$ cat config.mk
export PLATFORM = asap7
export DESIGN_NAME = tnn_neuron_stream
export DESIGN_NICKNAME = d
export VERILOG_FILES = /design/src/rtl/tnn_pkg.sv /design/src/rtl/tnn_lane_mac.sv /design/src/rtl/tnn_neuron_stream.sv
export SDC_FILE = /design/constraint.sdc
export NUM_CORES = 1
export LEC_CHECK = 0
export BUFFER_PORTS_ARGS = -buffer_cell BUFx2_ASAP7_75t_R
export CORE_ASPECT_RATIO = 1.4
export CORE_MARGIN = 1
export CORE_UTILIZATION = 30
export CORNER = TC
export CTS_BUF_LIST = BUFx8_ASAP7_75t_R
export DETAILED_ROUTE_END_ITERATION = 12
export SETUP_SLACK_MARGIN = 50.0
export SYNTH_ARGS = -nofsm -noshare
export SYNTH_HDL_FRONTEND = slang
export SYNTH_SLANG_ARGS = --single-unit
export TNS_END_PERCENT = 5
$ cat constraint.sdc
# times in ps, capacitances in fF
create_clock -name clk -period 1760 [get_ports clk]
set_input_delay 88 -clock clk [delete_from_list [all_inputs] [get_ports clk]]
set_output_delay 88 -clock clk [all_outputs]
set_load 1 [all_outputs]
$ cat src/rtl/tnn_pkg.sv
// Shared definitions for the ternary neuron datapath: weight codes, FSM states
// and the accumulator width rule.
package tnn_pkg;

    localparam logic [1:0] W_POS = 2'b01;
    localparam logic [1:0] W_NEG = 2'b11;

    typedef enum logic {
        ST_ACC,
        ST_OUT
    } tnn_state_e;

    // Enough headroom for N_IN terms of magnitude 2**in_w - 1, plus a sign bit.
    function automatic int acc_width(input int in_w, input int n_in);
        return in_w + $clog2(n_in) + 1;
    endfunction

endpackage

$ cat src/rtl/tnn_lane_mac.sv
// Combinational ternary multiply-and-add of one input beat (LANES activations),
// with optional LSB masking of each activation.
module tnn_lane_mac
    import tnn_pkg::*;
#(
    parameter int IN_W  = 3,
    parameter int LANES = 2,
    parameter int DROP  = 1,
    parameter int ACC_W = 7
)(
    input  logic [LANES*IN_W-1:0]   i_data,
    input  logic [2*LANES-1:0]      i_weights,
    input  logic                    i_approx,
    output logic signed [ACC_W-1:0] o_sum
);

    logic [IN_W-1:0]         w_mask;
    logic [IN_W-1:0]         w_act;
    logic signed [ACC_W-1:0] w_term;

    assign w_mask = i_approx ? ({IN_W{1'b1}} << DROP) : '1;

    always_comb begin
        o_sum  = '0;
        w_act  = '0;
        w_term = '0;
        for (int unsigned l = 0; l < LANES; l++) begin
            w_act  = i_data[l*IN_W +: IN_W] & w_mask;
            w_term = signed'(ACC_W'(w_act));
            case (i_weights[2*l +: 2])
                W_POS:   o_sum = o_sum + w_term;
                W_NEG:   o_sum = o_sum - w_term;
                default: o_sum = o_sum;
            endcase
        end
    end

endmodule

$ cat src/rtl/tnn_neuron_stream.sv
// Streaming ternary-weight neuron: accumulates N_IN activations over
// N_IN/LANES beats, then presents the signed sum and its threshold decision.
module tnn_neuron_stream
    import tnn_pkg::*;
#(
    parameter  int IN_W  = 3,
    parameter  int N_IN  = 6,
    parameter  int LANES = 2,
    parameter  int DROP  = 1,
    localparam int ACC_W = acc_width(IN_W, N_IN)
)(
    input  logic                    clk,
    input  logic                    rst_n,
    input  logic                    in_valid,
    output logic                    in_ready,
    input  logic [LANES*IN_W-1:0]   in_data,
    input  logic                    in_last,
    input  logic [2*N_IN-1:0]       weights,
    input  logic signed [ACC_W-1:0] thr,
    input  logic                    approx_en,
    output logic                    out_valid,
    input  logic                    out_ready,
    output logic                    out_bit,
    output logic signed [ACC_W-1:0] out_sum,
    output logic                    err
);

    localparam int              NBEATS   = N_IN / LANES;
    localparam int              CNT_W    = (NBEATS > 1) ? $clog2(NBEATS) : 1;
    localparam logic [CNT_W-1:0] LAST_CNT = CNT_W'(NBEATS - 1);

    tnn_state_e              r_state;
    tnn_state_e              w_state_nxt;
    logic [CNT_W-1:0]        r_cnt;
    logic signed [ACC_W-1:0] r_acc;
    logic signed [ACC_W-1:0] r_thr_q;
    logic signed [ACC_W-1:0] r_out_sum;
    logic [2*N_IN-1:0]       r_weights_q;
    logic                    r_approx_q;
    logic                    r_out_bit;
    logic                    r_err;

    logic                    w_in_ready;
    logic                    w_out_valid;
    logic                    w_accept;
    logic                    w_first;
    logic                    w_final;
    logic                    w_approx;
    logic [2*N_IN-1:0]       w_weights;
    logic [2*LANES-1:0]      w_beat_w;
    logic signed [ACC_W-1:0] w_thr;
    logic signed [ACC_W-1:0] w_beat_sum;
    logic signed [ACC_W-1:0] w_new_acc;

    // The first beat of a frame uses the live configuration; later beats use the captured copy.
    assign w_first   = (r_cnt == '0);
    assign w_final   = (r_cnt == LAST_CNT);
    assign w_accept  = in_valid && w_in_ready;
    assign w_weights = w_first ? weights   : r_weights_q;
    assign w_thr     = w_first ? thr       : r_thr_q;
    assign w_approx  = w_first ? approx_en : r_approx_q;
    assign w_beat_w  = w_weights[r_cnt*2*LANES +: 2*LANES];
    assign w_new_acc = r_acc + w_beat_sum;

    tnn_lane_mac #(
        .IN_W  (IN_W),
        .LANES (LANES),
        .DROP  (DROP),
        .ACC_W (ACC_W)
    ) u_lane_mac (
        .i_data    (in_data),
        .i_weights (w_beat_w),
        .i_approx  (w_approx),
        .o_sum     (w_beat_sum)
    );

    always_ff @(posedge clk) begin
        if (!rst_n) begin
            r_state <= ST_ACC;
        end else begin
            r_state <= w_state_nxt;
        end
    end

    always_comb begin
        w_state_nxt = r_state;
        w_in_ready  = 1'b0;
        w_out_valid = 1'b0;
        case (r_state)
            ST_ACC: begin
                w_in_ready = rst_n;
                if (in_valid && rst_n && w_final) begin
                    w_state_nxt = ST_OUT;
                end
            end
            ST_OUT: begin
                w_out_valid = 1'b1;
                if (out_ready) begin
                    w_state_nxt = ST_ACC;
                end
            end
            default: w_state_nxt = ST_ACC;
        endcase
    end

    always_ff @(posedge clk) begin
        if (!rst_n) begin
            r_cnt       <= '0;
            r_acc       <= '0;
            r_weights_q <= '0;
            r_thr_q     <= '0;
            r_approx_q  <= 1'b0;
            r_out_sum   <= '0;
            r_out_bit   <= 1'b0;
            r_err       <= 1'b0;
        end else begin
            r_err <= w_accept && (in_last != w_final);
            if (w_accept) begin
                if (w_first) begin
                    r_weights_q <= weights;
                    r_thr_q     <= thr;
                    r_approx_q  <= approx_en;
                end
                // Decision is registered with the sum so it is valid even when N_IN == LANES.
                if (w_final) begin
                    r_out_sum <= w_new_acc;
                    r_out_bit <= (w_new_acc >= w_thr);
                    r_acc     <= '0;
                    r_cnt     <= '0;
                end else begin
                    r_acc <= w_new_acc;
                    r_cnt <= r_cnt + CNT_W'(1);
                end
            end
        end
    end

    assign in_ready  = w_in_ready;
    assign out_valid = w_out_valid;
    assign out_bit   = r_out_bit;
    assign out_sum   = r_out_sum;
    assign err       = r_err;

endmodule

==> flow_summary.toml, run 1 <==
[detailed_routing]
m4_length_microns = 32
wl_m2_microns = 261
vias = 2649
postRouteAntennaNets = 0
vias_per_cell = 6.132
wl_m3_microns = 385
drt_pass1_iterations = 3
wirelength_microns = 716
wl_per_cell_microns = 1.657
drc = 0
drt_iter0_drc = 45

[grt]
grt_max_degree = 36
grt_pass1_vias = 2512
grt_pass1_wl_microns = 1143
grt_usage = 0.05077
grt_overflow = 0

[floorplanning]
core_sq_um = 121.1
fp.dieArea_sq_um = 173.0
initial_core_util = 0.3068
die_w_microns = 11.40
io_pins = 42
rows = 48
die_h_microns = 15.17

[worst_setup_path]
critPathKind = "reg -> reg"
worstPathMaxFanout = 14
end_kind = "register"
cp.arrival_ps = 935
cp.required_ps = 1800
cp-start-kind = "register"

[synth]
ys_warn_count = 1
syn_inst = 304
ys_async_sr_fraction = 0
avgSynthCellArea_sq_um = 0.1222
yosys_most_used_dff = "DFFHQNx1"
synth.distinct_cells = 38
yosysSeqAreaShare = 0.2747
synth_seq_cells = 35
synth_area_sq_um = 37.15
syn_nets = 341

[flow_run]
max_cap_viol_count = 0

[cells_and_area]
drive_gt1_frac = 0.4137
fin_area_sq_um = 42.49
layout_commonest_cell = "BUFx2"
nets = 372
syn_to_final_growth_pct = 14.36
layout_common_cells = "BUFx2 (41), NAND2x1 (40), DFFHQNx1 (35), INVx1 (32), OA211x2 (26)"
diodes = 0
fill_cells = 620

[clock_tree]
htreeDepth = 2
cts.path.max_buffers = 2
clk_latency_ps = 49
numCtsBuffers = 5
cts_setup_buffers = 0
post_cts_resize_count = 0
root_buffer = "BUFx8"
clk_pin_slew_ps = 15
tritoncts = "done"
cts_sinks = 35
cts_hold_buf = 0

[power_and_ir_drop]
ir_drop_uv = 420.3
p_leak_nw = 34.83
power_density_nw_per_um2 = 1773

[sta]
fin_setup_tns_ps = 0
fmaxAchievable_ghz = 1.116
post-route-period-util = 0.5090
setup_ws_ps = 864.2
worst_pin_slew_ps = 173.9
final.min_clock_period_ps = 895.8
setup_viol = 0
drv_slew = 0
finalHoldViolCount = 0
rsz0062_at_grt = "no"
max_slew_margin = 0.4565
fin_skew_ps = 3.430

[place]
dpl_worst_slack_ps = 866.9
place_hpwl_microns = 563.6
place_area_sq_um = 41.31
portBuffers = 41
place.gp.congestion = 0.5646

[worst_hold_path]
hold_class = "reg -> reg"

[outcome]
outcome = "finished clean"
==> critical path: stages (launching register included) <==
cell,delay [ps]
DFFHQNx1,99
INVx1,46
OR3x2,56
AO22x2,37
AND2x2,24
XNOR2x2,31
FAx1,37
INVx1,22
OR2x2,27
AO21x1,21
AO222x2,50
NAND2x2,18
XNOR2x2,40
FAx1,28
FAx1,26
INVx1,21
FAx1,132
OA211x2,86
AO21x1,26
NAND2x1,11
OA211x2,29
AOI221x1,15
==> report_power, final <==
| part | switching [mW] | total (mW) | internal, mW |
|---|---|---|---|
| sequential | 0.00143 | 0.0271 | 0.0257 |
| clock | 0.00875 | 0.0207 | 0.0119 |
| combinational | 0.0144 | 0.0275 | 0.0131 |
| total | 0.0246 | 0.0753 | 0.0507 |
==> worst paths after layout <==
check                start  slack [ps]  cells past startpoint  endpoint
setup / recovery  r_cnt[1]         864                     21   out_bit
hold / removal     out_bit          64                      1   out_bit
setup reg to reg  r_cnt[1]         864                     21   out_bit
hold reg to reg    out_bit          64                      1   out_bit
==> metal layers <==
metal,vias to the layer above,track usage,share of wire
M1,1087,-,-
M2,1438,0.09489,0.36
M3,91,0.1127,0.54
M4,33,0.01338,0.045
M5,0,0.02444,0.049
M6,0,0,0
M7,-,0,0
==> cell usage after synthesis (2+ instances only) <==
| master | n | share of area |
|---|---|---|
| AND2x2 | 11 | 0.026 |
| DFFHQNx1 | 35 | 0.27 |
| OA211x2 | 26 | 0.082 |
| INVx1 | 32 | 0.038 |
| AO221x1 | 2 | 0.0078 |
| NOR2x1 | 19 | 0.045 |
| OR4x1 | 6 | 0.016 |
| BUFx2 | 14 | 0.027 |
| XNOR2x2 | 9 | 0.039 |
| AOI211x1 | 3 | 0.014 |
| AO222x2 | 2 | 0.0094 |
| AOI221x1 | 2 | 0.011 |
| NAND2x1 | 40 | 0.094 |
| MAJx2 | 4 | 0.014 |
| FAx1 | 6 | 0.033 |
| OAI21x1 | 2 | 0.0063 |
| OA21x2 | 15 | 0.041 |
| AND3x1 | 10 | 0.024 |
| NAND3x1 | 4 | 0.017 |
| OAI22x1 | 2 | 0.0078 |
| AO21x1 | 18 | 0.042 |
| OR3x1 | 11 | 0.026 |
| AO22x2 | 2 | 0.0078 |
| BUFx6f | 3 | 0.012 |
| OR2x2 | 13 | 0.031 |
==> layout make-up <==
type | count | area, sq um | share of cell area
clock buffer | 6 | 1.050 | 0.02471
clock inverter | 2 | 0.1312 | 0.003089
inverter | 32 | 1.400 | 0.03294
multi-input combinational | 219 | 23.82 | 0.5607
sequential | 35 | 10.21 | 0.2402
tap | 96 | 2.799 | 0.06589
timing repair buffer | 42 | 3.076 | 0.07241
==> sequential cells by signal (all words and copies together) (netlist names) <==
| name | flops |
|---|---|
| r_thr_q | 7 |
| r_state | 1 |
| err | 1 |
| out_bit | 1 |
| r_weights_q | 8 |
| r_approx_q | 1 |
| out_sum | 7 |
| r_acc | 7 |
| r_cnt | 2 |
==> cell families after synthesis <==
kind of cell | count (synthesis) | share of synthesized area
AO/OA/AOI/OAI | 79 | 0.2508
buffers and inverters | 50 | 0.08399
adder cells (fa/ha/maj) | 10 | 0.04710
flip-flops | 35 | 0.2747
XOR/XNOR | 11 | 0.04788
AND/OR/NAND/NOR | 119 | 0.2955
==> through the flow <==
stage               instances  utilization  hold slack, ps  power [mW]
floorplan                 304            -           58.43     0.05289
global placement          424       0.3412           64.12     0.05519
detailed placement        424       0.3412           62.55     0.05537
CTS                       432       0.3509           63.94     0.07572
global route              432       0.3509           66.47     0.07781
finish                    432       0.3509           63.67     0.07531
(Power assumes the default switching activity.)
==> inputs of run 2 (changes only) <==
==> constraint.sdc (replaced) <==
# times in ps, capacitances in fF
create_clock -name clk -period 860 [get_ports clk]
set_input_delay 43 -clock clk [delete_from_list [all_inputs] [get_ports clk]]
set_output_delay 43 -clock clk [all_outputs]
set_load 1 [all_outputs]
==> run 2 against run 1 <==
Flip-flop and latch count is the same. Total power is 100% higher. Critical path depth increased by 2. Worst setup slack lost 790 ps. Clock-buffer cell count down 1. Clock skew down 1.2 ps. Critical endpoint unchanged.
==> flow_summary.toml, run 2 (same netlist as run 1, synthesis figures left out) <==
[floorplanning]
io_pins = 42
die_w_microns = 11.40
die_h_microns = 15.17
core_sq_um = 121.1
rows = 48
fp.dieArea_sq_um = 173.0
initial_core_util = 0.3068

[worst_setup_path]
path_cells = "INVx1 -> AO21x2 -> AO22x2 -> AND2x2 -> XNOR2x2 -> FAx1 -> INVx1 -> OR2x2 -> AO21x1 -> AO222x2 -> NAND2x2 -> XNOR2x2 -> FAx1 -> FAx1 -> INVx1 -> FAx1 -> XNOR2x2 -> XNOR2x2 -> OA211x2 -> AO21x1 -> NAND2x1 -> OA211x2 -> AOI221x1"
r2r-end = "out_bit"
slowest_delay_ps = 87
worstPathMaxFanout = 11
cp.arrival_ps = 823
cp-start-kind = "register"
timing.reg2reg.setup_slack_ps = 78
worst-r2r-cell-count = 23
cp.required_ps = 901
r2r-start = "r_cnt[0]"
cp_slowest_cell = "DFFHQNx1"
critPathKind = "reg -> reg"
end_kind = "register"

[grt]
grt_pass1_vias = 2599
grt_usage = 0.05117
grt_overflow = 0
grt_max_degree = 36
grt_pass1_wl_microns = 1172

[sta]
worst_pin_slew_ps = 270.5
drv_slew = 0
setup_viol = 0
max_slew_margin = 0.1548
setup_ws_ps = 78.36
fmaxAchievable_ghz = 1.279
final.min_clock_period_ps = 781.6
post-route-period-util = 0.9089
holdWs_ps = 25.29
rsz0062_at_grt = "no"
finalHoldViolCount = 0
fin_skew_ps = 2.223
fin_setup_tns_ps = 0

[clock_tree]
tritoncts = "done"
root_buffer = "BUFx8"
htreeDepth = 2
cts.path.max_buffers = 2
cts_sinks = 35
clk_pin_slew_ps = 15
numCtsBuffers = 5
clk_latency_ps = 47

[worst_hold_path]
hold_depth = 3
whs_endpoint = "r_state"
min_from = "out_ready"
hold_class = "in -> reg"

[cells_and_area]
postLayoutCoreUtil = 0.3519
nets = 374
largest_register_ff_count = 8
fin_area_sq_um = 42.60
final_cells = 434
drive_gt1_frac = 0.4201
fill_cells = 647
syn_to_final_growth_pct = 14.68
diodes = 0
top_register = "r_weights_q"
layout_commonest_cell = "BUFx2"
layout_common_cells = "BUFx2 (41), NAND2x1 (40), DFFHQNx1 (34), INVx1 (32), OA211x2 (26)"

[outcome]
outcome = "finished clean"

[detailed_routing]
drt_iter0_drc = 49
drc = 0
vias = 2632
wirelength_microns = 709
wl_m3_microns = 363
drt_pass1_iterations = 4
wl_per_cell_microns = 1.634
postRouteAntennaNets = 0
wl_m2_microns = 269
m4_length_microns = 33
vias_per_cell = 6.065

[place]
place.gp.congestion = 0.5665
place_area_sq_um = 41.39
place_hpwl_microns = 566.3
portBuffers = 41
dp_cells = 425
dpl_worst_slack_ps = 45.83

[power_and_ir_drop]
ir_drop_uv = 896.6
power_density_nw_per_um2 = 3592
p_leak_nw = 35.08
p_total_mw = 0.1530

[flow_run]
max_cap_viol_count = 0
run 2: changes by cell type in the layout (fill, tap and decap cells not counted), sizes merged:
cell	previous run	this run
BUF	48	49
INV	34	35
run 2: per-layer routing:
metal  vias to the layer above  GRT usage  share of wire
M1                        1090          -              -
M2                        1407    0.09871           0.38
M3                         103     0.1109           0.51
M4                          32    0.01089          0.047
M5                           0    0.02729          0.059
M6                           0          0              0
M7                           -          0              0
run 2: final cells by class:
class	instances	area, sq um	area share
clock buffers	5	0.8748	0.02053
clock inverters	3	0.2333	0.005476
multi-input cells	219	23.82	0.5592
well taps	96	2.799	0.06571
flip-flops and latches	35	10.22	0.2399
inverters	32	1.400	0.03285
repair buffers	44	3.251	0.07632
run 2: timing repair:
action | in CTS | in global routing
setup endpoints to repair | 1 | 1
endpoints found under the hold margin | 0 | 0
setup buffers | 1 | 0
hold buffers | 0 | 0
resized for setup | 0 | 1
pin swaps | 1 | 0
run 2: worst max path at each step:
stage,startpoint,end,slack (ps),cells past startpoint
after floorplan,r_cnt[1],out_bit,71,22
after global placement,r_cnt[1],out_bit,54,21
after detailed placement,r_cnt[1],out_bit,46,21
after CTS,r_cnt[1],out_bit,69,23
after global routing,r_cnt[0],out_bit,53,23
final,r_cnt[0],out_bit,78,23
run 2: power breakdown:
group / leakage (nW) / internal [mW] / switching, mW
Clock: 1.45 / 0.0213 / 0.0186
Sequential: 7.83 / 0.0525 / 0.00288
Combinational: 25.8 / 0.0282 / 0.0296
Total: 35.1 / 0.102 / 0.0510
run 2: critical path, delay by kind of cell, from the launching register on:
| family | cells | cell delay (ps) |
|---|---|---|
| compound gates | 8 | 255 |
| xor+xnor | 4 | 149 |
| fa+ha+maj | 4 | 122 |
| flops | 1 | 87 |
| simple gates | 4 | 79 |
| buf+inv | 3 | 79 |
==> inputs of run 3 (changes only) <==
--- a/config.mk
+++ b/config.mk
@@ -6,7 +6,6 @@
 export NUM_CORES = 1
 export LEC_CHECK = 0
 export BUFFER_PORTS_ARGS = -buffer_cell BUFx2_ASAP7_75t_R
-export CORE_ASPECT_RATIO = 1.4
 export CORE_MARGIN = 1
 export CORE_UTILIZATION = 30
 export CORNER = TC
==> run 3 against run 2 <==
Fmax is 0.42% higher. Sequential power hardly changed. Worst setup slack improved by 3.2 ps. Wire length fell by 0.85%. Total power rose by 0.11%. Combinational power about the same. Clock-buffer cell count did not move. Non-clock buffer count rose by 5. First-iteration DRC count decreased by 31%. Global-route usage shrank 0.25 points. Die area is 0.35% lower. Utilization up 0.43 points. Critical path type unchanged.
==> flow_summary.toml, run 3 (same netlist as run 1, synthesis figures left out) <==
[outcome]
outcome = "finished clean"

[power_and_ir_drop]
power_density_nw_per_um2 = 3597
p_leak_nw = 36.06
ir_drop_uv = 2350

[cells_and_area]
diodes = 0
largest_register_ff_count = 8
drive_gt1_frac = 0.4315
final_cells = 423
layout_common_cells = "BUFx2 (41), NAND2x1 (40), DFFHQNx1 (33), INVx1 (32), OA211x2 (26)"
top_register = "r_weights_q"
layout_commonest_cell = "BUFx2"
syn_to_final_growth_pct = 14.64
fill_cells = 603
nets = 379

[worst_setup_path]
worstPathMaxFanout = 11
cp-start-kind = "register"
end_kind = "register"
timing.reg2reg.setup_slack_ps = 82
cp.arrival_ps = 818
cp.required_ps = 899
critPathKind = "reg -> reg"

[sta]
fin_setup_tns_ps = 0
finalHoldViolCount = 0
final.min_clock_period_ps = 778.4
setup_viol = 0
rsz0062_at_grt = "no"
drv_slew = 0
fmaxAchievable_ghz = 1.285
post-route-period-util = 0.9051
worst_pin_slew_ps = 169.2
max_slew_margin = 0.4712
fin_skew_ps = 2.958

[floorplanning]
die_h_microns = 13.13
io_pins = 42
core_sq_um = 119.6
initial_core_util = 0.3107
rows = 40
die_w_microns = 13.13
fp.dieArea_sq_um = 172.3

[clock_tree]
root_buffer = "BUFx8"
cts_sinks = 35
tritoncts = "done"
clk_latency_ps = 48
clk_pin_slew_ps = 16
htreeDepth = 2
cts_hold_buf = 0
cts.path.max_buffers = 2
numCtsBuffers = 5

[place]
dp_cells = 410
portBuffers = 41
place_hpwl_microns = 553.5
place.gp.congestion = 0.5374

[detailed_routing]
wl_per_cell_microns = 1.662
vias_per_cell = 6.288
drt_iter0_drc = 34
drt_pass1_iterations = 3
vias = 2660
postRouteAntennaNets = 0
drc = 0
wirelength_microns = 703

[grt]
grt_overflow = 0
grt_pass1_wl_microns = 1147
grt_usage = 0.04869
grt_pass1_vias = 2495
grt_max_degree = 36

[flow_run]
max_cap_viol_count = 0

[worst_hold_path]
hold_class = "in -> reg"
[run 3: cell types whose count changed in the layout (fill, tap and decap cells not counted)]
cell	delta
INVx3	-1
DFFHQNx1	-1
BUFx3	+5
DFFHQNx2	+1
INVx4	+2
INVx5	-1
[run 3: worst max-delay path, stage by stage (launching register included)]
cell	delay, ps
DFFHQNx2	83
INVx1	34
AO21x2	34
AO22x2	33
AND2x2	23
XNOR2x2	40
FAx1	40
INVx1	23
OR2x2	27
AO21x1	21
AO222x2	50
NAND2x2	18
XNOR2x2	39
FAx1	32
FAx1	29
INVx1	22
FAx1	25
XNOR2x2	34
XNOR2x2	44
OA211x2	36
AO21x1	24
NAND2x1	11
OA211x2	29
AOI221x1	15
[run 3: per-layer routing]
| metal | wire length (microns) | global-route usage | part of all wire |
|---|---|---|---|
| M5 | 17 | 0.007689 | 0.024 |
| M7 | 0 | 0 | 0 |
| M6 | 0 | 0 | 0 |
| M4 | 50 | 0.02056 | 0.071 |
| M2 | 299 | 0.1137 | 0.43 |
| M3 | 335 | 0.09466 | 0.48 |
[run 3: power breakdown]
group | leakage [nW] | total (mW) | internal [mW] | switching (mW)
logic | 26.7 | 0.0577 | 0.0282 | 0.0295
registers | 7.89 | 0.0553 | 0.0525 | 0.00285
clock network | 1.45 | 0.0402 | 0.0212 | 0.0190
total | 36.1 | 0.153 | 0.102 | 0.0513
[run 3: metrics by stage]
stage               area [sq um]  power, mW  worst slack (ps)  hold slack [ps]    util
floorplan                  37.15     0.1082             71.13            56.31       -
global placement           41.01     0.1131             60.97            62.55  0.3430
detailed placement         41.01     0.1136             48.01            62.87  0.3430
CTS                        42.21     0.1537             64.58            25.04  0.3530
global route               42.59     0.1584             56.84            25.44  0.3562
finish                     42.59     0.1532             81.61            24.81  0.3562
[run 3: path summary, 6_finish.rpt]
check | cells after the start | start | endpoint
max | 23 | r_cnt[0] | out_bit
min | 3 | out_ready | r_state
max reg2reg | 23 | r_cnt[0] | out_bit
min reg2reg | 1 | out_bit | out_bit
[run 3: cell type report]
class / instances / area, sq um / share of cell area
Timing Repair Buffer: 49 / 3.689 / 0.08661
Inverter: 32 / 1.400 / 0.03287
Clock inverter: 3 / 0.2333 / 0.005478
Tap cell: 80 / 2.333 / 0.05478
Clock buffer: 5 / 0.8748 / 0.02054
Sequential cell: 35 / 10.24 / 0.2403
Multi-Input combinational cell: 219 / 23.82 / 0.5594
[run 3: timing repair]
action,CTS,global route
endpoints found under the setup margin,1,1
hold endpoints to repair,0,0
setup buffers,1,4
pin swaps,1,0
gates resized for setup,0,2
